Note: the PDK is modified. The flow below ran on IHP SG13G2 with a modified .lib file, in which the cells' delays, pin capacitances and power were randomly rescaled. The results are therefore not those of the original IHP SG13G2. The other PDK files (.lef, .gds, wire RC) are unchanged.

$ cat config.mk
export PLATFORM = ihp-sg13g2
export DESIGN_NAME = vc_output_scheduler
export DESIGN_NICKNAME = d
export VERILOG_FILES = /design/src/rtl/vc_output_scheduler_pkg.sv /design/src/rtl/vc_output_scheduler_rr_arbiter.sv /design/src/rtl/vc_output_scheduler.sv
export SDC_FILE = /design/constraint.sdc
export NUM_CORES = 1
export LEC_CHECK = 0
export ABC_CLOCK_PERIOD_IN_PS = 1800
export BUFFER_PORTS_ARGS = -buffer_cell sg13g2_buf_2
export CORE_ASPECT_RATIO = 0.75
export CORE_MARGIN = 18
export CORE_UTILIZATION = 30
export CTS_CLUSTER_DIAMETER = 150
export DETAILED_ROUTE_END_ITERATION = 6
export LIB_FILES = /design/modified/sg13g2_stdcell_typ_1p20V_25C.lib
export PLACE_DENSITY = 0.55
export SLEW_MARGIN = 20
export SYNTH_ARGS = -nofsm -noshare
export SYNTH_HDL_FRONTEND = slang
export SYNTH_SLANG_ARGS = --single-unit
$ cat constraint.sdc
create_clock -name CLK -period 1.8 [get_ports CLK]
set_input_delay 0.18 -clock CLK [delete_from_list [all_inputs] [get_ports CLK]]
set_output_delay 0.18 -clock CLK [all_outputs]
set_load 0.1 [all_outputs]
$ cat src/rtl/vc_output_scheduler_pkg.sv
// Shared flit-format constants, flit type codes and lock FSM states for the
// VC output scheduler.
package vc_output_scheduler_pkg;

  localparam int FLIT_WIDTH       = 16;
  localparam int FLIT_TYPE_MSB    = 15;
  localparam int FLIT_TYPE_LSB    = 14;
  localparam int BUFFERSIZE       = 4;
  localparam int BUFFERSIZE_WIDTH = 3;

  typedef enum logic [1:0] {
    BODY   = 2'b00,
    HEAD   = 2'b01,
    TAIL   = 2'b10,
    SINGLE = 2'b11
  } flit_type_t;

  typedef enum logic {
    IDLE,
    LOCKED
  } lock_state_t;

  function automatic flit_type_t flit_type(input logic [FLIT_WIDTH-1:0] flit);
    return flit_type_t'(flit[FLIT_TYPE_MSB:FLIT_TYPE_LSB]);
  endfunction

endpackage

$ cat src/rtl/vc_output_scheduler_rr_arbiter.sv
// Combinational round-robin arbiter: searches from rr_ptr+1 upward (wrapping)
// and grants the first requester; the pointer register lives in the caller.
module vc_output_scheduler_rr_arbiter #(
  parameter int P_NUM_VC   = 4,
  parameter int P_VC_WIDTH = 2
) (
  input  logic [P_NUM_VC-1:0]   req,
  input  logic [P_VC_WIDTH-1:0] rr_ptr,
  output logic [P_NUM_VC-1:0]   grant,
  output logic [P_VC_WIDTH-1:0] grant_idx
);

  logic [P_VC_WIDTH-1:0] idx;

  // Scan from the farthest offset down so the nearest requester after rr_ptr wins.
  always_comb begin
    grant     = '0;
    grant_idx = '0;
    idx       = '0;
    for (int off = P_NUM_VC; off >= 1; off--) begin
      idx = rr_ptr + P_VC_WIDTH'(off);
      if (req[idx]) begin
        grant      = '0;
        grant[idx] = 1'b1;
        grant_idx  = idx;
      end
    end
  end

endmodule

$ cat src/rtl/vc_output_scheduler.sv
// Output-port scheduler: round-robin over VC buffers with downstream credits,
// registered link output. Define PACKET_LOCK_EN for wormhole HEAD..TAIL locking.
module vc_output_scheduler
  import vc_output_scheduler_pkg::*;
#(
  parameter int P_NUM_VC     = 4,
  parameter int P_VC_WIDTH   = 2,
  parameter int P_DATA_WIDTH = FLIT_WIDTH,
  parameter int P_DS_DEPTH   = BUFFERSIZE
) (
  input  logic                               CLK,
  input  logic                               RST,
  input  logic [P_NUM_VC*BUFFERSIZE_WIDTH-1:0] vc_credit_level,
  input  logic [P_NUM_VC*P_DATA_WIDTH-1:0]   vc_data,
  output logic [P_NUM_VC-1:0]                vc_read,
  output logic                               out_valid,
  output logic [P_DATA_WIDTH-1:0]            out_data,
  output logic [P_VC_WIDTH-1:0]              out_vc,
  input  logic                               credit_ret_valid,
  input  logic [P_VC_WIDTH-1:0]              credit_ret_vc
);

  localparam int CW = BUFFERSIZE_WIDTH + 1;
  localparam logic [CW-1:0] DS_FULL = CW'(P_DS_DEPTH);

  logic [CW-1:0]           ds_credit [P_NUM_VC];
  logic [P_VC_WIDTH-1:0]   rr_ptr;
  logic [P_NUM_VC-1:0]     eligible, req, grant, cred_inc;
  logic [P_VC_WIDTH-1:0]   grant_idx;
  logic                    grant_valid, ptr_update;
  logic [P_DATA_WIDTH-1:0] grant_data;

  always_comb begin
    eligible = '0;
    for (int i = 0; i < P_NUM_VC; i++) begin
      eligible[i] = (vc_credit_level[i*BUFFERSIZE_WIDTH +: BUFFERSIZE_WIDTH]
                     != BUFFERSIZE_WIDTH'(BUFFERSIZE)) && (ds_credit[i] != '0);
    end
  end

`ifdef PACKET_LOCK_EN
  lock_state_t           lock_state;
  logic [P_VC_WIDTH-1:0] lock_vc;
  flit_type_t            grant_type;

  assign grant_type = flit_type(grant_data[FLIT_WIDTH-1:0]);
  assign req        = (lock_state == LOCKED) ? (eligible & (P_NUM_VC'(1) << lock_vc)) : eligible;
  // While locked only lock_vc can win, so a TAIL grant there is the packet end.
  assign ptr_update = (lock_state == IDLE) || (grant_type == TAIL);

  always_ff @(posedge CLK or negedge RST) begin
    if (!RST) begin
      lock_state <= IDLE;
      lock_vc    <= '0;
    end else if (grant_valid) begin
      case (lock_state)
        IDLE: begin
          if (grant_type == HEAD) begin
            lock_state <= LOCKED;
            lock_vc    <= grant_idx;
          end
        end
        LOCKED: begin
          if (grant_type == TAIL) lock_state <= IDLE;
        end
        default: lock_state <= IDLE;
      endcase
    end
  end
`else
  assign req        = eligible;
  assign ptr_update = 1'b1;
`endif

  vc_output_scheduler_rr_arbiter #(
    .P_NUM_VC  (P_NUM_VC),
    .P_VC_WIDTH(P_VC_WIDTH)
  ) u_arb (
    .req      (req),
    .rr_ptr   (rr_ptr),
    .grant    (grant),
    .grant_idx(grant_idx)
  );

  // The read strobe is gated by reset so it drops as soon as reset asserts.
  assign vc_read     = grant & {P_NUM_VC{RST}};
  assign grant_valid = |grant;
  assign grant_data  = vc_data[int'(grant_idx)*P_DATA_WIDTH +: P_DATA_WIDTH];

  always_comb begin
    cred_inc = '0;
    if (credit_ret_valid) cred_inc[credit_ret_vc] = 1'b1;
  end

  always_ff @(posedge CLK or negedge RST) begin
    if (!RST) begin
      out_valid <= 1'b0;
      out_data  <= '0;
      out_vc    <= '0;
      rr_ptr    <= P_VC_WIDTH'(P_NUM_VC - 1);
    end else begin
      out_valid <= grant_valid;
      if (grant_valid) begin
        out_data <= grant_data;
        out_vc   <= grant_idx;
        if (ptr_update) rr_ptr <= grant_idx;
      end
    end
  end

  // A simultaneous grant and return cancel; returns beyond full depth are dropped.
  always_ff @(posedge CLK or negedge RST) begin
    if (!RST) begin
      for (int i = 0; i < P_NUM_VC; i++) ds_credit[i] <= DS_FULL;
    end else begin
      for (int i = 0; i < P_NUM_VC; i++) begin
        if (grant[i] && !cred_inc[i])
          ds_credit[i] <= ds_credit[i] - 1'b1;
        else if (cred_inc[i] && !grant[i] && ds_credit[i] != DS_FULL)
          ds_credit[i] <= ds_credit[i] + 1'b1;
      end
    end
  end

endmodule

$ cat ihp-sg13g2_excerpts/config.mk
# Some lines of ihp-sg13g2/config.mk
# The design's config.mk overrides what is set with ?=.
export DONT_USE_CELLS += \
sg13g2_lgcp_1 \
sg13g2_sighold \
sg13g2_slgcp_1 \
sg13g2_dfrbp_2
export MIN_ROUTING_LAYER    ?= Metal2
export MAX_ROUTING_LAYER    ?= Metal5
$ cat ihp-sg13g2_excerpts/tech.lef
# Some lines of ihp-sg13g2/lef/sg13g2_tech.lef
LAYER Metal2
  TYPE ROUTING ;
  DIRECTION VERTICAL ;
  PITCH 0.48 ;
  WIDTH 0.20 ;
END Metal2
LAYER Metal3
  TYPE ROUTING ;
  DIRECTION HORIZONTAL ;
  PITCH 0.42 ;
  WIDTH 0.20 ;
END Metal3
LAYER Metal4
  TYPE ROUTING ;
  DIRECTION VERTICAL ;
  PITCH 0.48 ;
  WIDTH 0.20 ;
END Metal4
LAYER Metal5
  TYPE ROUTING ;
  DIRECTION HORIZONTAL ;
  PITCH 0.42 ;
  WIDTH 0.20 ;
END Metal5
# Some lines of ihp-sg13g2/lef/sg13g2_stdcell.lef
SITE CoreSite
  CLASS CORE ;
  SIZE 0.48 BY 3.78 ;
END CoreSite
$ cat ihp-sg13g2_excerpts/setRC.tcl
# Some lines of ihp-sg13g2/setRC.tcl
# kohm/um and pF/um, for estimates until the routed wires are extracted.
set_layer_rc -layer Metal2 -resistance 2.53519E-03 -capacitance 1.69121E-04
set_layer_rc -layer Metal3 -resistance 1.54329E-03 -capacitance 1.82832E-04
set_layer_rc -layer Metal4 -resistance 6.31424E-04 -capacitance 1.66454E-04
set_layer_rc -layer Metal5 -resistance 6.84051E-04 -capacitance 8.57431E-05
set_wire_rc -signal -resistance 2.07259E-03 -capacitance 1.73072E-04
set_wire_rc -clock -resistance 2.48603E-03 -capacitance 1.44812E-04
$ cat ihp-sg13g2_excerpts/modified/cells.lib
/* modified .lib (not the original values) */
/* Excerpt of the modified library that the flow read. It holds, for a selection of cell families,
   the type with the most total area after synthesis of run 1. Some cells of the worst setup path
   after synthesis of run 1 are included. Delay tables are given for some arcs of that path, cut to
   the rows and columns near its slews and loads. Of an arc's conditions, only those that set its
   delay on the path are kept. Further tables are examples, with their first few index points only.
   Other cells, attributes and tables are omitted. */
/* /design/modified/sg13g2_stdcell_typ_1p20V_25C.lib (modified) */
library (sg13g2_stdcell_typ_1p20V_25C) {
  delay_model : table_lookup;
  capacitive_load_unit (1,pf);
  leakage_power_unit : "1pW";
  time_unit : "1ns";
  voltage_unit : "1V";
  input_threshold_pct_fall : 50;
  input_threshold_pct_rise : 50;
  nom_voltage : 1.2;
  output_threshold_pct_fall : 50;
  output_threshold_pct_rise : 50;
  slew_lower_threshold_pct_fall : 20;
  slew_lower_threshold_pct_rise : 20;
  slew_upper_threshold_pct_fall : 80;
  slew_upper_threshold_pct_rise : 80;
  power_lut_template (POWER_7x7ds1) {
    variable_1 : input_transition_time;
    variable_2 : total_output_net_capacitance;
  }
  lu_table_template (TIMING_DELAY_7x7ds1) {
    variable_1 : input_net_transition;
    variable_2 : total_output_net_capacitance;
  }
  power_lut_template (passive_POWER_7x1ds1) {
    variable_1 : input_transition_time;
  }
  cell (sg13g2_a22oi_1) {
    area : 10.8486;
    cell_leakage_power : 115.258;
    pin (Y) {
      direction : "output";
      function : "!((A1*A2)+(B1*B2))";
      timing () {
        related_pin : "A2";
        timing_sense : negative_unate;
        timing_type : combinational;
        when : "(A1 * B1)";
        cell_rise (TIMING_DELAY_7x7ds1) {
          index_1 ("0.0186, 0.0966");
          index_2 ("0.001, 0.0234");
          values ( \
            "0.078581, 0.245978", \
            "0.11704, 0.289217" \
          );
        }
      }
      internal_power () {
        related_pin : "B2";
        rise_power (POWER_7x7ds1) {
          index_1 ("0.0186, 0.0966, 0.174");
          index_2 ("0.001, 0.0234");
          values ( \
            "0.00247893, 0.00271301", \
            "0.00222526, 0.0024964", \
            "0.00227546, 0.00247781" \
          );
        }
      }
    }
    pin (A1) {
      direction : "input";
      capacitance : 0.00304154;
      rise_capacitance : 0.00301896;
      fall_capacitance : 0.00306412;
    }
    pin (A2) {
      direction : "input";
      capacitance : 0.00303378;
      rise_capacitance : 0.00308412;
      fall_capacitance : 0.00298344;
    }
    pin (B1) {
      direction : "input";
      capacitance : 0.00297711;
      rise_capacitance : 0.00311155;
      fall_capacitance : 0.00284269;
    }
    pin (B2) {
      direction : "input";
      capacitance : 0.00295508;
      rise_capacitance : 0.00301721;
      fall_capacitance : 0.00289296;
    }
  }
  cell (sg13g2_and2_1) {
    area : 9.072;
    cell_leakage_power : 132.106;
    pin (X) {
      direction : "output";
      function : "(A*B)";
    }
    pin (A) {
      direction : "input";
      capacitance : 0.00305107;
      rise_capacitance : 0.00305324;
      fall_capacitance : 0.00304889;
    }
    pin (B) {
      direction : "input";
      capacitance : 0.00304334;
      rise_capacitance : 0.0031074;
      fall_capacitance : 0.00297929;
    }
  }
  cell (sg13g2_and4_2) {
    area : 16.3296;
    pin (X) {
      direction : "output";
      function : "(A*B*C*D)";
      timing () {
        related_pin : "C";
        timing_sense : positive_unate;
        timing_type : combinational;
        cell_rise (TIMING_DELAY_7x7ds1) {
          index_1 ("0.0186, 0.0966, 0.174");
          index_2 ("0.001, 0.0468");
          values ( \
            "0.226461, 0.362678", \
            "0.266482, 0.403704", \
            "0.298813, 0.437621" \
          );
        }
      }
    }
    pin (A) {
      direction : "input";
      capacitance : 0.0028484;
      rise_capacitance : 0.00283794;
      fall_capacitance : 0.00285888;
    }
    pin (B) {
      direction : "input";
      capacitance : 0.0029911;
      rise_capacitance : 0.00303806;
      fall_capacitance : 0.00294414;
    }
    pin (C) {
      direction : "input";
      capacitance : 0.00298847;
      rise_capacitance : 0.00304655;
      fall_capacitance : 0.00293039;
    }
    pin (D) {
      direction : "input";
      capacitance : 0.00299652;
      rise_capacitance : 0.00306589;
      fall_capacitance : 0.00292715;
    }
  }
  cell (sg13g2_buf_16) {
    area : 45.36;
    cell_leakage_power : 1856.42;
    pin (X) {
      direction : "output";
      function : "A";
    }
    pin (A) {
      direction : "input";
      capacitance : 0.0238699;
      rise_capacitance : 0.0242701;
      fall_capacitance : 0.0234696;
    }
  }
  cell (sg13g2_buf_4) {
    area : 14.5152;
    pin (X) {
      direction : "output";
      function : "A";
      timing () {
        related_pin : "A";
        timing_sense : positive_unate;
        timing_type : combinational;
        cell_rise (TIMING_DELAY_7x7ds1) {
          index_1 ("0.0966, 0.174, 0.3294");
          index_2 ("0.001, 0.0936");
          values ( \
            "0.168843, 0.284031", \
            "0.213104, 0.332001", \
            "0.279024, 0.405971" \
          );
        }
      }
    }
    pin (A) {
      direction : "input";
      capacitance : 0.00518301;
      rise_capacitance : 0.00540288;
      fall_capacitance : 0.00496315;
    }
  }
  cell (sg13g2_dfrbpq_1) {
    area : 48.9888;
    cell_leakage_power : 648.355;
    pin (Q) {
      direction : "output";
      function : "IQ";
      timing () {
        related_pin : "CLK";
        timing_sense : non_unate;
        timing_type : rising_edge;
        cell_rise (TIMING_DELAY_7x7ds1) {
          index_1 ("0.0186, 0.0966");
          index_2 ("0.001, 0.0234, 0.039");
          values ( \
            "0.157875, 0.223772, 0.267521", \
            "0.195822, 0.262299, 0.306165" \
          );
        }
      }
    }
    pin (CLK) {
      direction : "input";
      capacitance : 0.00296356;
      rise_capacitance : 0.0031772;
      fall_capacitance : 0.0027143;
      internal_power () {
        rise_power (passive_POWER_7x1ds1) {
          index_1 ("0.0186, 0.0966, 0.174");
          values ( \
            "0.00773276, 0.00746235, 0.00748083" \
          );
        }
      }
    }
    pin (D) {
      direction : "input";
      capacitance : 0.00151899;
      rise_capacitance : 0.0015082;
      fall_capacitance : 0.0015298;
    }
    pin (RESET_B) {
      direction : "input";
      capacitance : 0.00544273;
      rise_capacitance : 0.00545335;
      fall_capacitance : 0.00543387;
    }
    ff (IQ,IQN) {
      clear : "RESET_B'";
      clocked_on : "CLK";
      next_state : "D";
    }
  }
  cell (sg13g2_inv_1) {
    area : 5.4432;
    cell_leakage_power : 74.9738;
    pin (Y) {
      direction : "output";
      function : "!(A)";
      timing () {
        related_pin : "A";
        timing_sense : negative_unate;
        timing_type : combinational;
        cell_rise (TIMING_DELAY_7x7ds1) {
          index_1 ("0.0186, 0.0966, 0.174");
          index_2 ("0.001, 0.0234");
          values ( \
            "0.0183026, 0.0755582", \
            "0.0354517, 0.113367", \
            "0.0440188, 0.143317" \
          );
        }
      }
    }
    pin (A) {
      direction : "input";
      capacitance : 0.00392841;
      rise_capacitance : 0.0039993;
      fall_capacitance : 0.00385752;
    }
  }
  cell (sg13g2_mux2_1) {
    area : 18.144;
    cell_leakage_power : 332.558;
    pin (X) {
      direction : "output";
      function : "(!S*A0)+(S*A1)";
      timing () {
        related_pin : "S";
        timing_sense : negative_unate;
        timing_type : combinational;
        when : "(A0 * !A1)";
        cell_fall (TIMING_DELAY_7x7ds1) {
          index_1 ("0.0186, 0.0966");
          index_2 ("0.001, 0.0234");
          values ( \
            "0.20791, 0.307026", \
            "0.257988, 0.356995" \
          );
        }
      }
      internal_power () {
        related_pin : "S";
        rise_power (POWER_7x7ds1) {
          index_1 ("0.0186, 0.0966");
          index_2 ("0.001, 0.0234");
          values ( \
            "0.00689835, 0.0071876", \
            "0.00682893, 0.00710351" \
          );
        }
      }
    }
    pin (A0) {
      direction : "input";
      capacitance : 0.00383716;
      rise_capacitance : 0.00389575;
      fall_capacitance : 0.00377855;
    }
    pin (A1) {
      direction : "input";
      capacitance : 0.00398076;
      rise_capacitance : 0.00403912;
      fall_capacitance : 0.0039224;
    }
    pin (S) {
      direction : "input";
      capacitance : 0.00696943;
      rise_capacitance : 0.00703329;
      fall_capacitance : 0.00690556;
    }
  }
  cell (sg13g2_nand2_1) {
    area : 7.2576;
    cell_leakage_power : 69.0588;
    pin (Y) {
      direction : "output";
      function : "!(A*B)";
      timing () {
        related_pin : "A";
        timing_sense : negative_unate;
        timing_type : combinational;
        cell_rise (TIMING_DELAY_7x7ds1) {
          index_1 ("0.0186, 0.0966");
          index_2 ("0.001, 0.0234");
          values ( \
            "0.0283975, 0.108575", \
            "0.054632, 0.161891" \
          );
        }
      }
    }
    pin (A) {
      direction : "input";
      capacitance : 0.00303023;
      rise_capacitance : 0.00307402;
      fall_capacitance : 0.00298643;
    }
    pin (B) {
      direction : "input";
      capacitance : 0.00312703;
      rise_capacitance : 0.00325083;
      fall_capacitance : 0.00300321;
    }
  }
  cell (sg13g2_nor2_2) {
    area : 10.8864;
    pin (Y) {
      direction : "output";
      function : "!(A+B)";
      timing () {
        related_pin : "A";
        timing_sense : negative_unate;
        timing_type : combinational;
        cell_fall (TIMING_DELAY_7x7ds1) {
          index_1 ("0.0186, 0.0966, 0.174, 0.3294");
          index_2 ("0.001, 0.0234");
          values ( \
            "0.0219897, 0.0472597", \
            "0.0454676, 0.0855284", \
            "0.0586727, 0.111403", \
            "0.0763946, 0.1493" \
          );
        }
      }
    }
    pin (A) {
      direction : "input";
      capacitance : 0.00597742;
      rise_capacitance : 0.00593033;
      fall_capacitance : 0.00602451;
    }
    pin (B) {
      direction : "input";
      capacitance : 0.00577245;
      rise_capacitance : 0.00592365;
      fall_capacitance : 0.00562124;
    }
  }
  cell (sg13g2_nor2b_1) {
    area : 9.072;
    cell_leakage_power : 151.099;
    pin (Y) {
      direction : "output";
      function : "!(A+!B_N)";
    }
    pin (A) {
      direction : "input";
      capacitance : 0.00301118;
      rise_capacitance : 0.0030873;
      fall_capacitance : 0.00293507;
    }
    pin (B_N) {
      direction : "input";
      capacitance : 0.00233391;
      rise_capacitance : 0.00236501;
      fall_capacitance : 0.00230281;
    }
  }
  cell (sg13g2_o21ai_1) {
    area : 9.072;
    cell_leakage_power : 103.845;
    pin (Y) {
      direction : "output";
      function : "!((A1+A2)*B1)";
      timing () {
        related_pin : "B1";
        timing_sense : negative_unate;
        timing_type : combinational;
        when : "(!A1 * A2)";
        cell_fall (TIMING_DELAY_7x7ds1) {
          index_1 ("0.0966, 0.174");
          index_2 ("0.001, 0.0234");
          values ( \
            "0.071333, 0.229218", \
            "0.0866755, 0.276135" \
          );
        }
      }
    }
    pin (A1) {
      direction : "input";
      capacitance : 0.00404586;
      rise_capacitance : 0.00415702;
      fall_capacitance : 0.0039347;
    }
    pin (A2) {
      direction : "input";
      capacitance : 0.00400872;
      rise_capacitance : 0.00423305;
      fall_capacitance : 0.00378439;
    }
    pin (B1) {
      direction : "input";
      capacitance : 0.00385156;
      rise_capacitance : 0.00395954;
      fall_capacitance : 0.00374357;
    }
  }
  cell (sg13g2_or4_1) {
    area : 14.5152;
    cell_leakage_power : 121.627;
    pin (X) {
      direction : "output";
      function : "(A+B+C+D)";
      timing () {
        related_pin : "A";
        timing_sense : positive_unate;
        timing_type : combinational;
        cell_rise (TIMING_DELAY_7x7ds1) {
          index_1 ("0.0186, 0.0966, 0.174");
          index_2 ("0.001, 0.0234, 0.039");
          values ( \
            "0.079709, 0.161885, 0.214024", \
            "0.130543, 0.212539, 0.264695", \
            "0.165671, 0.249124, 0.30109" \
          );
        }
      }
    }
    pin (A) {
      direction : "input";
      capacitance : 0.00282076;
      rise_capacitance : 0.00283511;
      fall_capacitance : 0.0028064;
    }
    pin (B) {
      direction : "input";
      capacitance : 0.00272189;
      rise_capacitance : 0.00276015;
      fall_capacitance : 0.00268365;
    }
    pin (C) {
      direction : "input";
      capacitance : 0.00268619;
      rise_capacitance : 0.00274175;
      fall_capacitance : 0.00263063;
    }
    pin (D) {
      direction : "input";
      capacitance : 0.0025967;
      rise_capacitance : 0.00271036;
      fall_capacitance : 0.00248303;
    }
  }
  cell (sg13g2_xnor2_1) {
    area : 14.5152;
    cell_leakage_power : 233.72;
    pin (Y) {
      direction : "output";
      function : "!(A^B)";
      timing () {
        related_pin : "A";
        timing_sense : non_unate;
        timing_type : combinational;
        cell_rise (TIMING_DELAY_7x7ds1) {
          index_1 ("0.0186, 0.0966, 0.174");
          index_2 ("0.001, 0.0234");
          values ( \
            "0.0647314, 0.221834", \
            "0.097506, 0.260114", \
            "0.117866, 0.293177" \
          );
        }
      }
    }
    pin (A) {
      direction : "input";
      capacitance : 0.00640884;
      rise_capacitance : 0.00644668;
      fall_capacitance : 0.006371;
    }
    pin (B) {
      direction : "input";
      capacitance : 0.00580067;
      rise_capacitance : 0.00582496;
      fall_capacitance : 0.00577639;
    }
  }
}
# results with the modified .lib
Word level (Yosys, flattened, before mapping)
Cells that the tools add are included.
{"block": "word_totals", "out_inout_bits": 23, "elab_cells": 112, "reg_bits": 37, "inputBits": 81}
{"block": "op_classes", "addsub": 11, "n_bitwise": 1, "eq_ne": 8, "n_reduce_logical": 38, "magnitude_cmp": 10, "muxes": 35, "n_shift": 1}
{"op": "$shiftx 64x7->16", "n": 1}
{"op": "$mux 4", "n": 13}
{"op": "$logic_and 1x1->1", "n": 21}
{"op": "$add 4x1->4 const B", "n": 4}
{"op": "$ne 4x3->1 const B", "n": 4}
{"op": "$reduce_bool 4->1", "n": 4}
{"op": "$sub 4x1->4 const B", "n": 4}
{"op": "$lt 2x3->1 const B", "n": 5}
{"op": "$ne 3x3->1 const B", "n": 4}
{"op": "$demux 1 s2", "n": 5}
{"op": "$ge 2x1->1 const B", "n": 5}
{"op": "$mux 1", "n": 9}
{"op": "$bmux 1 s2", "n": 4}
{"op": "$logic_not 1->1", "n": 8}
{"op": "$mux 2", "n": 4}
{"op": "$reduce_bool 2->1", "n": 4}
{"op": "$add 2x2->2 const B", "n": 2}
{"op": "$and 4x4->4", "n": 1}
{"op": "$reduce_or 4->1", "n": 1}
{"op": "$add 2x1->2 const B", "n": 1}

Longest topological paths before layout
Gate-level depths: netlist of run 1.
{"block": "depth", "ltp_word": 13, "ltp_mapped": 10, "depth_no_buf": 7}

By module
Synthesis of run 1 repeated with hierarchy kept, for this count alone.
{"block": "unflattened", "hier_cells": 221, "hier_area_um2": 4278.2}
{"mod": "vc_output_scheduler", "instances": 1, "seq_area_each_um2": 1812.6, "cells_each": 185, "area_each_um2": 3944.4}
{"mod": "vc_output_scheduler_rr_arbiter", "instances": 1, "seq_area_each_um2": 0.0, "cells_each": 36, "area_each_um2": 333.8}

Worst setup path after synthesis of run 1
No wires, ideal clock.
{"block": "synth_timing", "kind": "flip-flop to flip-flop", "startpoint": "reg ds_credit[4] (netlist bit)", "endpoint": "reg out_data[10]", "setup_ns": 0.131, "period_less_slack_ns": 1.898, "setup_slack_ns": -0.098, "path_stages_with_launch": 11, "t_required_ns": 1.669, "arrival_ns": 1.768, "path_buffers": 3, "cell_sequence": "dfrbpq_1 nor2_2 a22oi_1 buf_4 or4_1 and4_2 buf_8 buf_16 mux2_1 a22oi_1 o21ai_1"}
{"block": "synth_between", "elab_chain_cells": 9, "word_cells_on_any_way": 20, "cone_classes": "shift (1); mux (16); reduce/logical (3)"}
{"item": "from (decl)", "line": "vc_output_scheduler.sv:26", "rtl": "logic [CW-1:0] ds_credit [P_NUM_VC];"}
{"item": "from (signal, indexed assignment)", "line": "vc_output_scheduler.sv:118", "rtl": "ds_credit[i] <= ds_credit[i] - 1'b1;"}
{"item": "from (signal, indexed assignment)", "line": "vc_output_scheduler.sv:120", "rtl": "ds_credit[i] <= ds_credit[i] + 1'b1;"}
{"item": "$reduce_bool 4->1 *", "line": "vc_output_scheduler.sv:37", "rtl": "!= BUFFERSIZE_WIDTH'(BUFFERSIZE)) && (ds_credit[i] != '0);"}
{"item": "$logic_and 1x1->1 *", "line": "vc_output_scheduler.sv:37"}
{"item": "$bmux 1 s2", "line": "vc_output_scheduler_rr_arbiter.sv:22", "rtl": "if (req[idx]) begin"}
{"item": "$mux 1 (not written as such)", "line": "vc_output_scheduler_rr_arbiter.sv:22"}
{"item": "$mux 2 / $mux 4 (equally long branches) (4 in series)", "line": "vc_output_scheduler_rr_arbiter.sv:22"}
{"item": "$shiftx 64x7->16 / $reduce_or 4->1 (equally long branches)", "line": "vc_output_scheduler.sv:88, vc_output_scheduler.sv:87"}
{"item": "to (signal assigned)", "line": "vc_output_scheduler.sv:104", "rtl": "out_data <= grant_data;"}
{"item": "to (decl)", "line": "vc_output_scheduler.sv:17", "rtl": "output logic [P_DATA_WIDTH-1:0] out_data,"}
Every way passes the cells marked *; elsewhere a longest branch is shown, timed or not. The select of a mux whose other input is x is not followed.
A chain may end at the register's enable or synchronous reset.

Final worst setup path of run 1
{"block": "layout_timing", "startpoint": "reg ds_credit[2] (netlist bit)", "endpoint": "reg out_data[4]"}
The elaborated chain is that of the path after synthesis.

The excerpt's cells in the synthesized netlist of run 1
{"cell": "dfrbpq_1", "n": 37, "total_area_um2": 1812.6}
{"cell": "mux2_1", "n": 33, "total_area_um2": 598.8}
{"cell": "a22oi_1", "n": 31, "total_area_um2": 336.3}
{"cell": "nand2_1", "n": 27, "total_area_um2": 196.0}
{"cell": "o21ai_1", "n": 19, "total_area_um2": 172.4}
{"cell": "nor2b_1", "n": 17, "total_area_um2": 154.2}
{"cell": "xnor2_1", "n": 10, "total_area_um2": 145.2}
{"cell": "and2_1", "n": 15, "total_area_um2": 136.1}
{"cell": "buf_16", "n": 2, "total_area_um2": 90.7}
{"cell": "inv_1", "n": 15, "total_area_um2": 81.6}
{"cell": "buf_4", "n": 3, "total_area_um2": 43.5}
{"cell": "nor2_2", "n": 3, "total_area_um2": 32.7}
{"cell": "or4_1", "n": 2, "total_area_um2": 29.0}
{"cell": "and4_2", "n": 1, "total_area_um2": 16.3}
{"cell": "other types (18)", "n": 62, "total_area_um2": 671.3}
{"cell": "all cells", "n": 277, "total_area_um2": 4516.7}

Slew, load and delay along the worst setup path after synthesis of run 1
No wires, ideal clock.
{"block": "synth_path_start", "kind": "flip-flop to flip-flop", "launch_clk_at_ns": 0.0000}
{"cell": "dfrbpq_1", "arc": "CLK -> Q", "edge_in_out": "rise -> rise", "in_slew_ns": 0.0000, "fanout": 5, "load_cap_pF": 0.0232, "cell_delay_ns": 0.2141}
{"cell": "nor2_2", "arc": "A -> Y", "edge_in_out": "rise -> fall", "in_slew_ns": 0.1035, "fanout": 4, "load_cap_pF": 0.0118, "cell_delay_ns": 0.0664}
{"cell": "a22oi_1", "arc": "B1 -> Y", "edge_in_out": "fall -> rise", "in_slew_ns": 0.0425, "fanout": 1, "load_cap_pF": 0.0054, "cell_delay_ns": 0.1187}
{"cell": "buf_4", "arc": "A -> X", "edge_in_out": "rise -> rise", "in_slew_ns": 0.1126, "fanout": 8, "load_cap_pF": 0.0269, "cell_delay_ns": 0.2105}
{"cell": "or4_1", "arc": "A -> X", "edge_in_out": "rise -> rise", "in_slew_ns": 0.0708, "fanout": 1, "load_cap_pF": 0.0030, "cell_delay_ns": 0.1212}
{"cell": "and4_2", "arc": "C -> X", "edge_in_out": "rise -> rise", "in_slew_ns": 0.0325, "fanout": 1, "load_cap_pF": 0.0122, "cell_delay_ns": 0.2669}
{"cell": "buf_8", "arc": "A -> X", "edge_in_out": "rise -> rise", "in_slew_ns": 0.0841, "fanout": 7, "load_cap_pF": 0.0888, "cell_delay_ns": 0.1837}
{"cell": "buf_16", "arc": "A -> X", "edge_in_out": "rise -> rise", "in_slew_ns": 0.0882, "fanout": 10, "load_cap_pF": 0.0703, "cell_delay_ns": 0.1552}
{"cell": "mux2_1", "arc": "S -> X", "edge_in_out": "rise -> fall", "in_slew_ns": 0.0513, "fanout": 1, "load_cap_pF": 0.0030, "cell_delay_ns": 0.2377}
{"cell": "a22oi_1", "arc": "A2 -> Y", "edge_in_out": "fall -> rise", "in_slew_ns": 0.0521, "fanout": 1, "load_cap_pF": 0.0040, "cell_delay_ns": 0.1175}
{"cell": "o21ai_1", "arc": "B1 -> Y", "edge_in_out": "rise -> fall", "in_slew_ns": 0.0994, "fanout": 1, "load_cap_pF": 0.0015, "cell_delay_ns": 0.0756}
{"block": "synth_capture", "arrival_ns": 1.7675, "t_required_ns": 1.6695, "setup_slack_ns": -0.0981}

# results with the modified .lib
==> results.md, run 1 <==
### Synthesis
* **compound-cell area share of the yosys netlist** 0.1383
* **largest family of logic cells by synthesized area** simple AND/OR/NAND/NOR gates
* **Post-Syn Area** 4518 sq um
* **proportion of synthesized area in mux cells** 0.1502
* **simple-gate portion of the synthesized area** 0.2017
* **count of state elements after synthesis** 37
* **most area-hungry cell type in the Yosys netlist** dfrbpq_1
* **Syn. warnings** 1
* **syn avg cell area** 16.31 sq um
* **biggest area contributors in the synthesized netlist** dfrbpq_1 (40%), mux2_1 (13%), a22oi_1 (7.4%)
* **portion of the post-synthesis area used by sequential elements** 0.4013
* **Cell variety after synth** 32
* **Mapped Nets** 358
* **number of cells produced by synthesis** 277
* **area fraction of the dominant cell type after synthesis** 0.4013
* **leading register cell type out of synthesis** dfrbpq_1
* **synthesized-area fraction occupied by xor and xnor cells** 0.03856

### Placed design
* **detailed placer's ending HPWL** 8.964 mm
* **dpl ws** -0.7834 ns
* **Placer Congestion** 0.5819
* **# port buffers** 103
* **Placed Cells incl. Taps** 426

### Clocking
* **H-tree level count** 3
* **total clock buffers created by CTS** 9
* **worst-skew pair later-pin latency** 0.30 ns
* **number of buffers inserted by hold repair at cts** 0
* **buffer levels on the longest clock path** 2
* **CTS Root Buffer Type** buf_8
* **clock tree from TritonCTS** done
* **clock slew at the register clock pins of the worst setup and hold paths** 0.05 ns
* **sinks on the clock net** 37

### Layout
* **fill cell count** 924
* **Post-Route Utilization** 0.4433
* **leading cell type in the layout, fill and taps excluded** buf_2
* **fraction of final layout cells with drive strength greater than 1** 0.3734
* **count of antenna diodes in the layout** 0
* **count of placed standard cells in the final layout, fillers left out** 458
* **commonest non-fill, non-tap cells in the layout** buf_2 (115), buf_1 (56), mux2_1 (33), dfrbpq_1 (32), a22oi_1 (31)
* **area grow syn2layout** 41.33%
* **number of nets in the final layout** 534

### Power and ir drop
* **Internal Dissipation** 2.790 mW
* **ratio of total power to cell area** 849.7 nW/um^2
* **switching power** 2.634 mW
* **maximum VDD drop** 12.32 mV
* **fraction of power consumed by combinational cells** 0.648
* **leakage power summed over all cells** 778.2 nW
* **clock share of power** 0.098
* **Seq pwr share** 0.254
* **net switching share of the total power** 0.4856

### Global route
* **Metal2 usage** 0.1281
* **via count of the first global-routing pass** 2642
* **Metal3 layer usage reported by global route** 0.1020
* **most used routing layer** Metal2
* **initial antenna violation count** 0
* **largest net degree at the start of global routing** 9
* **wire length of the first global-routing pass** 16.24 mm
* **Metal4 GRT Util** 0
* **GRT Resource Usage Total** 0.05687
* **remaining global-route overflow** 0

### Worst setup path
* **maximum net fanout on the critical path** 8
* **data arrival at the endpoint of the critical path** 2.20 ns
* **endpoint class of the critical path** flop
* **CP Data Required Time** 1.98 ns
* **path type of the worst setup path** reg -> reg
* **crit start category** flop

### Floorplan
* **number of tap cells added at floorplan** 0
* **Die Area** 25280 sq um
* **die height** 142.3 um
* **placeable core region** 14400 sq um
* **Chip Width** 177.7 um
* **Ports** 104
* **# rows** 27
* **initial standard-cell utilization of the core** 0.3137

### Timing
* **post-route clock period utilization** 1.123
* **least setup slack across all paths after layout** -0.2211 ns
* **maximum achievable frequency** 0.4948 GHz
* **setup repair after global routing missed its margin** true
* **pins over their fanout limit** 0
* **Tightest Pin Transition** 0.3639 ns
* **final hold violations** 0
* **final critical path time including I/O delays and setup** 2.021 ns
* **Final Max Slew Viols** 0
* **worst-case hold slack** 0.1940 ns
* **Rel. slew slack** 0.8549
* **total setup violations reported at the end of the flow** 37
* **clock skew after layout** 0.005546 ns

### Drt
* **remaining antenna violation count after routing** 0
* **via count of the routed design** 2424
* **average vias per placed instance** 5.293
* **post-DR wirelength/cell** 24.23 um
* **Detailed Route WL** 11.10 mm
* **remaining routing DRC violations** 0
* **First-pass DRT Iterations** 4
* **number of violations reported at the end of detailed-routing iteration 0** 94

### Run
* **maximum capacitance violations** 0

### Run status
* **run status** finished with violations
* **violated checks** setup timing

### Hold path
* **type of the tightest min-delay check** in -> async

## registers in the layout (all words and copies together), names as in the netlist
register / flops
out_valid: 1
ds_credit: 16
out_data: 16
out_vc: 2
rr_ptr: 2
## through the flow
stage | instance area (sq um) | setup TNS (ns) | total power, mW
floorplan | 4529 | -0.6360 | 3.882
global placement | 5728 | -7.756 | 4.518
detailed placement | 5735 | -10.92 | 4.563
CTS | 6292 | -4.144 | 5.398
global route | 6385 | -10.42 | 5.789
finish | 6385 | -4.787 | 5.425
## layer usage
metal,wire (um),share of wire,vias up
Metal1,-,-,1357
Metal2,5712,0.51,1044
Metal3,5294,0.48,23
Metal4,89,0.0080,0
Metal5,0,0,-
## critical path, cell delays in order, from the launching register on
cell	delay, ns
dfrbpq_1	0.19
nor2b_2	0.12
a221oi_1	0.16
o21ai_1	0.21
and4_2	0.41
buf_8	0.20
buf_16	0.13
mux2_2	0.26
a22oi_1	0.13
o21ai_1	0.08
## synth_stat cells (4+ instances only)
master / count
dfrbpq_1: 37
mux2_1: 33
a22oi_1: 31
nand2_1: 27
o21ai_1: 19
nor2b_1: 17
and2_1: 15
inv_1: 15
nor2_1: 15
xnor2_1: 10
nand2b_1: 6
a21oi_1: 5
buf_2: 5
a221oi_1: 4
mux2_2: 4
nand3_1: 4
## final cells by class
cell class                 instances  area [sq um]  share of cell area
multi-input combinational        212          2455              0.3845
timing repair buffer             178          1764              0.2762
clock buffer                      16         263.1             0.04120
sequential                        37          1822              0.2853
inverter                          15         81.65             0.01279
## final timing paths
path                               from            to  slack (ns)  cells after the start
max                        ds_credit[2]   out_data[4]       -0.22                      9
min                                 RST   out_data[9]        0.19                      1
max reg2reg                ds_credit[2]   out_data[4]       -0.22                      9
min reg2reg                 out_data[2]   out_data[2]        0.34                      2
max in group asynchronous           RST   out_data[2]        0.98                      3
min in group CLK            vc_data[14]  out_data[14]        0.26                      4
## timing repair
action / CTS / global route
setup endpoints to repair: 32 / 41
setup buffers: 12 / 7
gates resized for setup: 36 / 13
pin swaps: 17 / 13
## power groups by stage
| stage | clock [mW] | sequential, mW | combinational, mW |
|---|---|---|---|
| after detailed placement | 0 | 1.38 | 3.18 |
| final | 0.532 | 1.38 | 3.52 |
| after global placement | 0 | 1.38 | 3.14 |
| after global routing | 0.578 | 1.41 | 3.80 |
| after floorplan | 0 | 2.14 | 1.74 |
| after CTS | 0.549 | 1.38 | 3.47 |
## logic make-up after synthesis
family                    count (synthesis)
DFF                                      37
muxes                                    37
xor gates and xnor gates                 12
AOI/OAI and AO/OA                        60
buffers and inverters                    28
and+or+nand+nor                         103
Note: power is estimated with default switching activity, not from simulation.
==> inputs of run 2 (changes only) <==
--- a/config.mk
+++ b/config.mk
@@ -5,6 +5,7 @@
 export SDC_FILE = /design/constraint.sdc
 export NUM_CORES = 1
 export LEC_CHECK = 0
+export ABC_AREA = 1
 export ABC_CLOCK_PERIOD_IN_PS = 1800
 export BUFFER_PORTS_ARGS = -buffer_cell sg13g2_buf_2
 export CORE_ASPECT_RATIO = 0.75
@@ -13,7 +14,7 @@
 export CTS_CLUSTER_DIAMETER = 150
 export DETAILED_ROUTE_END_ITERATION = 6
 export LIB_FILES = /design/modified/sg13g2_stdcell_typ_1p20V_25C.lib
-export PLACE_DENSITY = 0.55
+export PLACE_DENSITY = 0.53
 export SLEW_MARGIN = 20
 export SYNTH_ARGS = -nofsm -noshare
 export SYNTH_HDL_FRONTEND = slang
# results with the modified .lib
==> results.md, run 2 <==
### Run status
* **run status** finished with violations
* **violated checks** setup timing

### Layout
* **leading cell type in the layout, fill and taps excluded** buf_2
* **area grow syn2layout** 44.63%
* **number of nets in the final layout** 751, +41%
* **count of antenna diodes in the layout** 0, unchanged
* **combined flip-flop and latch cell area** 1823 sq um, about the same
* **fill cell count** 1223, +32%
* **fraction of final layout cells with drive strength greater than 1** 0.4426, +0.06926
* **count of placed standard cells in the final layout, fillers left out** 671, +47%
* **largest registers in the final layout** ds_credit (16), out_data (16)
* **commonest non-fill, non-tap cells in the layout** buf_2 (107), buf_1 (89), nor2_1 (82), inv_1 (65), nor2_2 (58)
* **area taken by multi-input logic gates** 3478 sq um, +42%
* **cell area after layout** 8132 sq um, +27%

### Run
* **maximum capacitance violations** 0, unchanged

### Timing
* **Rel. slew slack** 0.8389, -0.01600
* **least setup slack across all paths after layout** -0.2521 ns, -0.03096 ns
* **final critical path time including I/O delays and setup** 2.052 ns, +0.03096 ns
* **clock skew after layout** 0.006252 ns, +0.0007061 ns
* **setup repair after global routing missed its margin** true
* **Final Max Slew Viols** 0, unchanged
* **post-route clock period utilization** 1.140, +0.01720
* **worst-case hold slack** 0.1799 ns, -0.01401 ns
* **final hold violations** 0, unchanged
* **maximum achievable frequency** 0.4873 GHz, -1.5%
* **Tightest Pin Transition** 0.4040 ns, +0.04011 ns
* **pins over their fanout limit** 0, unchanged
* **total setup violations reported at the end of the flow** 35, -5.4%

### Floorplan
* **number of tap cells added at floorplan** 0, unchanged
* **initial standard-cell utilization of the core** 0.3048, -0.008901
* **placeable core region** 18450 sq um, +28%
* **Die Area** 30000 sq um, +19%
* **Ports** 104, unchanged
* **die height** 154.6 um, +8.6%
* **# rows** 31, +15%
* **Chip Width** 194.1 um, +9.2%

### Global route
* **remaining global-route overflow** 0, unchanged
* **wire length of the first global-routing pass** 22.57 mm, +39%
* **via count of the first global-routing pass** 3632, +37%
* **initial antenna violation count** 0, unchanged
* **GRT Resource Usage Total** 0.06468, +0.007810
* **largest net degree at the start of global routing** 9, unchanged

### Synthesis
* **syn avg cell area** 12.33 sq um, -24%
* **Cell variety after synth** 26, -19%
* **portion of the post-synthesis area used by sequential elements** 0.3224, -0.07894
* **most numerous cell types in the synthesized netlist** nor2_1 (111), inv_1 (71), nor3_1 (64)
* **Mapped Nets** 537, +50%
* **most area-hungry cell type in the Yosys netlist** dfrbpq_1
* **Post-Syn Area** 5623 sq um, +24%
* **number of cells produced by synthesis** 456, +65%
* **count of state elements after synthesis** 37, unchanged
* **area fraction of the dominant cell type after synthesis** 0.3224, -0.07894
* **biggest area contributors in the synthesized netlist** dfrbpq_1 (32%), nor2_1 (14%), nor3_1 (10%)
* **Syn. warnings** 1, unchanged
* **most repeated cell in the gate-level netlist after synthesis** nor2_1
* **leading register cell type out of synthesis** dfrbpq_1

### Clocking
* **H-tree level count** 3, unchanged
* **clock tree from TritonCTS** done
* **CTS Root Buffer Type** buf_8
* **worst-skew pair later-pin latency** 0.31 ns, about the same
* **total clock buffers created by CTS** 9, unchanged
* **buffer levels on the longest clock path** 2, unchanged
* **clock slew at the register clock pins of the worst setup and hold paths** 0.05 ns, about the same
* **sinks on the clock net** 37, unchanged

### Placed design
* **standard cell area after detailed placement** 7040 sq um, +23%
* **# port buffers** 103, unchanged
* **Placer Congestion** 0.5097, -12%
* **Placed Cells incl. Taps** 628, +47%
* **detailed placer's ending HPWL** 11.19 mm, +25%

### Worst setup path
* **CP Data Required Time** 1.62 ns, -0.36 ns
* **maximum net fanout on the critical path** 3, -5
* **FF-to-FF setup slack** -0.23 ns, about the same
* **path type of the worst setup path** reg -> out
* **worst setup path startpoint** ds_credit[8]
* **endpoint class of the critical path** output port
* **beginning of the worst register-to-register path** ds_credit[8]
* **crit start category** flop
* **data arrival at the endpoint of the critical path** 1.87 ns, -0.33 ns

### Drt
* **First-pass DRT Iterations** 4, unchanged
* **number of violations reported at the end of detailed-routing iteration 0** 159, +69%
* **Detailed Route WL** 14.37 mm, +30%
* **Metal2 layer wirelength in the final routing** 8.560 mm, +50%
* **post-DR wirelength/cell** 21.42 um, -12%
* **via count of the routed design** 3369, +39%
* **remaining routing DRC violations** 0, unchanged
* **remaining antenna violation count after routing** 0, unchanged
* **average vias per placed instance** 5.021, -5.1%
* **routed length on Metal4** 214 um, +140%
* **Metal3 WL post-DR** 5.597 mm, +5.7%

### Hold path
* **type of the tightest min-delay check** in -> async

-- run 2: through the flow --
| stage | TNS [ns] | setup slack (ns) | utilization |
|---|---|---|---|
| 6_report | -4.694 | -0.2521 | 0.4408 |
| 5_1_grt | -12.22 | -0.4632 | 0.4408 |
| 4_1_cts | -3.193 | -0.2250 | 0.4256 |
| 3_5_place_dp | -5.819 | -0.2416 | 0.3816 |
| 3_3_place_gp | -5.525 | -0.2236 | 0.3816 |
| 2_1_floorplan | 0 | 0.02757 | - |
-- run 2: what timing repair did --
item / CTS / global route
gates resized for setup: 71 / 45
setup endpoints to repair: 40 / 41
endpoints found under the hold margin: 0 / 0
pin swaps: 23 / 24
hold buffers: 0 / 0
setup buffers: 27 / 6
-- run 2: final timing paths --
path                                 to  cells past startpoint
setup / recovery             vc_read[2]                     15
hold / removal                rr_ptr[0]                      1
setup reg to reg           ds_credit[6]                     19
hold reg to reg               out_vc[0]                      2
max in group asynchronous     out_valid                      3
min in group CLK            out_data[1]                      5
-- run 2: logic make-up after synthesis --
family / synth area share
XOR/XNOR: 0.02581
AND/OR/NAND/NOR: 0.4663
buffers and inverters: 0.1320
flip-flops: 0.3224
AO/OA/AOI/OAI: 0.05356
-- run 2: area by class of cell --
cell class | instances | area share
multi-input cells | 328 | 0.4277
repair buffers | 216 | 0.2633
flip-flops and latches | 37 | 0.2242
inverters | 78 | 0.05600
clock buffers | 12 | 0.02878
-- run 2: layer usage --
layer   GRT usage  part of all wire  up-vias
Metal1          -                 -     1886
Metal2     0.1633              0.60     1446
Metal3     0.1001              0.39       37
Metal4   0.001764             0.015        0
Metal5          0                 0        -
-- run 2: worst max-delay path, stage by stage (launching register included) --
cell,delay [ns]
dfrbpq_2,0.19
nor4_2,0.18
buf_1,0.18
nor3_2,0.04
nor2_2,0.08
nor2_2,0.04
nor2_2,0.09
nor2_2,0.06
nor2_2,0.08
buf_1,0.15
nor4_2,0.05
nor2_2,0.07
nor2_2,0.05
nor2_2,0.09
nor2_2,0.06
buf_8,0.17
Power of run 2 is not shown: default switching activity piles up to over one toggle a cycle in this logic, so the estimate is an artifact.
==> inputs of run 3 (changes only) <==
--- a/config.mk
+++ b/config.mk
@@ -9,12 +9,13 @@
 export ABC_CLOCK_PERIOD_IN_PS = 1800
 export BUFFER_PORTS_ARGS = -buffer_cell sg13g2_buf_2
 export CORE_ASPECT_RATIO = 0.75
-export CORE_MARGIN = 18
 export CORE_UTILIZATION = 30
 export CTS_CLUSTER_DIAMETER = 150
+export CTS_CLUSTER_SIZE = 7
 export DETAILED_ROUTE_END_ITERATION = 6
 export LIB_FILES = /design/modified/sg13g2_stdcell_typ_1p20V_25C.lib
 export PLACE_DENSITY = 0.53
+export RECOVER_POWER = 100
 export SLEW_MARGIN = 20
 export SYNTH_ARGS = -nofsm -noshare
 export SYNTH_HDL_FRONTEND = slang
# results with the modified .lib
==> results.md, run 3 (same netlist as run 2, synthesis figures left out) <==
### Drt
* **routed length on Metal4** 161 um, -25%
* **post-DR wirelength/cell** 21.31 um, -0.51%
* **First-pass DRT Iterations** 4, unchanged
* **Metal2 layer wirelength in the final routing** 8.101 mm, -5.4%
* **remaining antenna violation count after routing** 0, unchanged
* **average vias per placed instance** 5.061, +0.79%
* **Metal3 WL post-DR** 5.788 mm, +3.4%
* **number of violations reported at the end of detailed-routing iteration 0** 139, -13%
* **remaining routing DRC violations** 0, unchanged
* **Detailed Route WL** 14.07 mm, -2.1%
* **via count of the routed design** 3340, -0.86%

### Hold path
* **Hold Crit Depth** 5
* **type of the tightest min-delay check** in -> reg
* **end point of the worst hold path** out_data[9]
* **worst min-delay path startpoint** vc_data[9]

### Floorplan
* **die height** 153.6 um, -0.65%
* **placeable core region** 17850 sq um, -3.2%
* **Chip Width** 193.1 um, -0.52%
* **Die Area** 29650 sq um, -1.2%
* **initial standard-cell utilization of the core** 0.3149, +0.01016
* **# rows** 30, -3.2%
* **number of tap cells added at floorplan** 0, unchanged
* **Ports** 104, unchanged

### Worst setup path
* **slowest cell delay on critical path** 0.19 ns, about the same
* **maximum net fanout on the critical path** 8, +5
* **beginning of the worst register-to-register path** ds_credit[0]
* **CP Data Required Time** 2.00 ns, +0.38 ns
* **R2R Path End** out_data[4]
* **crit start category** flop
* **cell class contributing the biggest share of worst-path delay** simple AND/OR/NAND/NOR gates
* **worst reg-to-reg path cell count** 21, +2
* **slowest library cell on the worst path** dfrbpq_2
* **buffering stage count on the worst path with inverters included** 8, +5
* **data arrival at the endpoint of the critical path** 2.12 ns, +0.25 ns
* **FF-to-FF setup slack** -0.12 ns, +0.11 ns
* **Cell Chain, Critical Path** nor2_2, inv_2, nor3_2, nor2_2, inv_2, nor2_2, nor2_2, inv_2, nor2_2, inv_2, a21oi_2, nor2_1, nor2_2, buf_8, buf_16, buf_16, nor2b_1, a21oi_2, nor2_1, nor3_2, inv_1
* **path type of the worst setup path** reg -> reg
* **Worst path most repeated cell** nor2_2
* **endpoint class of the critical path** flop

### Clocking
* **CTS Root Buffer Type** buf_8
* **worst-skew pair later-pin latency** 0.31 ns, about the same
* **total clock buffers created by CTS** 9, unchanged
* **clock tree from TritonCTS** done
* **H-tree level count** 3, unchanged
* **sinks on the clock net** 37, unchanged
* **buffer levels on the longest clock path** 2, unchanged
* **number of buffers inserted by hold repair at cts** 0, unchanged
* **clock slew at the register clock pins of the worst setup and hold paths** 0.05 ns, about the same

### Layout
* **cell area after layout** 8023 sq um, -1.3%
* **largest registers in the final layout** ds_credit (16), out_data (16)
* **area grow syn2layout** 42.69%
* **fraction of final layout cells with drive strength greater than 1** 0.4273, -0.01535
* **leading cell type in the layout, fill and taps excluded** buf_1
* **fill cell count** 1159, -5.2%
* **count of antenna diodes in the layout** 0, unchanged
* **number of nets in the final layout** 740, -1.5%
* **commonest non-fill, non-tap cells in the layout** buf_1 (103), buf_2 (85), nor2_1 (79), inv_1 (61), nor2_2 (61)

### Placed design
* **Placer Congestion** 0.5182, +1.7%
* **standard cell area after detailed placement** 6906 sq um, -1.9%
* **dpl ws** -0.5715 ns, -0.3299 ns
* **# port buffers** 103, unchanged
* **detailed placer's ending HPWL** 11.30 mm, +1.0%

### Timing
* **Tightest Pin Transition** 0.6576 ns, +0.2536 ns
* **Final Max Slew Viols** 0, unchanged
* **maximum achievable frequency** 0.5214 GHz, +7.0%
* **final critical path time including I/O delays and setup** 1.918 ns, -0.1341 ns
* **final hold violations** 0, unchanged
* **clock skew after layout** 0.003559 ns, -0.002693 ns
* **pins over their fanout limit** 0, unchanged
* **post-route clock period utilization** 1.066, -0.07451
* **Final TNS setup** -1.778 ns, +2.916 ns
* **least setup slack across all paths after layout** -0.1180 ns, +0.1341 ns
* **setup repair after global routing missed its margin** true
* **worst-case hold slack** 0.1897 ns, +0.009766 ns
* **Rel. slew slack** 0.7377, -0.1011
* **total setup violations reported at the end of the flow** 27, -23%

### Global route
* **via count of the first global-routing pass** 3443, -5.2%
* **GRT Resource Usage Total** 0.06229, -0.002386
* **wire length of the first global-routing pass** 21.45 mm, -5.0%
* **remaining global-route overflow** 0, unchanged
* **initial antenna violation count** 0, unchanged
* **largest net degree at the start of global routing** 9, unchanged

### Run status
* **run status** finished with violations
* **violated checks** setup timing

### Run
* **maximum capacitance violations** 0, unchanged

run 3: cell types whose count changed in the layout (fill, tap and decap cells not counted), sizes merged:
cell	before	now
buf	228	217
run 3: repair_timing:
item,CTS,global route
setup endpoints to repair,36,41
pin swaps,17,31
endpoints found under the hold margin,0,0
setup buffers,20,12
resized for setup,68,62
run 3: area by class of cell:
cell class	count	area, sq um	area share
Clock buffer	12	234.1	0.02917
Inverter	78	462.7	0.05767
Multi-Input combinational cell	328	3489	0.4349
Timing Repair Buffer	205	2012	0.2508
Sequential cell	37	1825	0.2275
run 3: how the worst max path moves through the flow:
stage,depth (start not counted),start,end
6_report,21,ds_credit[0],out_data[4]
5_1_grt,21,ds_credit[0],out_data[4]
4_1_cts,16,ds_credit[5],vc_read[0]
3_5_place_dp,20,vc_credit_level[6],out_data[4]
3_3_place_gp,18,vc_credit_level[6],out_data[8]
2_1_floorplan,13,rr_ptr[0],vc_read[2]
run 3: per-layer routing:
layer | GRT usage | share of wire
Metal5 | 0 | 0.0010
Metal4 | 0 | 0.011
Metal3 | 0.1028 | 0.41
Metal2 | 0.1506 | 0.58
run 3: per-stage QoR:
step / util / std cells
6_report: 0.4494 / 660
5_1_grt: 0.4494 / 660
4_1_cts: 0.4299 / 651
3_5_place_dp: 0.3868 / 619
3_3_place_gp: 0.3864 / 618
2_1_floorplan: - / 456
run 3: worst reg2reg max path: stages, from the launching register on:
cell	delay (ns)
dfrbpq_2	0.19
nor2_2	0.09
inv_2	0.04
nor3_2	0.11
nor2_2	0.07
inv_2	0.05
nor2_2	0.04
nor2_2	0.07
inv_2	0.04
nor2_2	0.09
inv_2	0.07
a21oi_2	0.08
nor2_1	0.05
nor2_2	0.12
buf_8	0.19
buf_16	0.13
buf_16	0.11
nor2b_1	0.04
a21oi_2	0.07
nor2_1	0.05
nor3_2	0.07
inv_1	0.03
Power of run 3 is left out for the same reason.
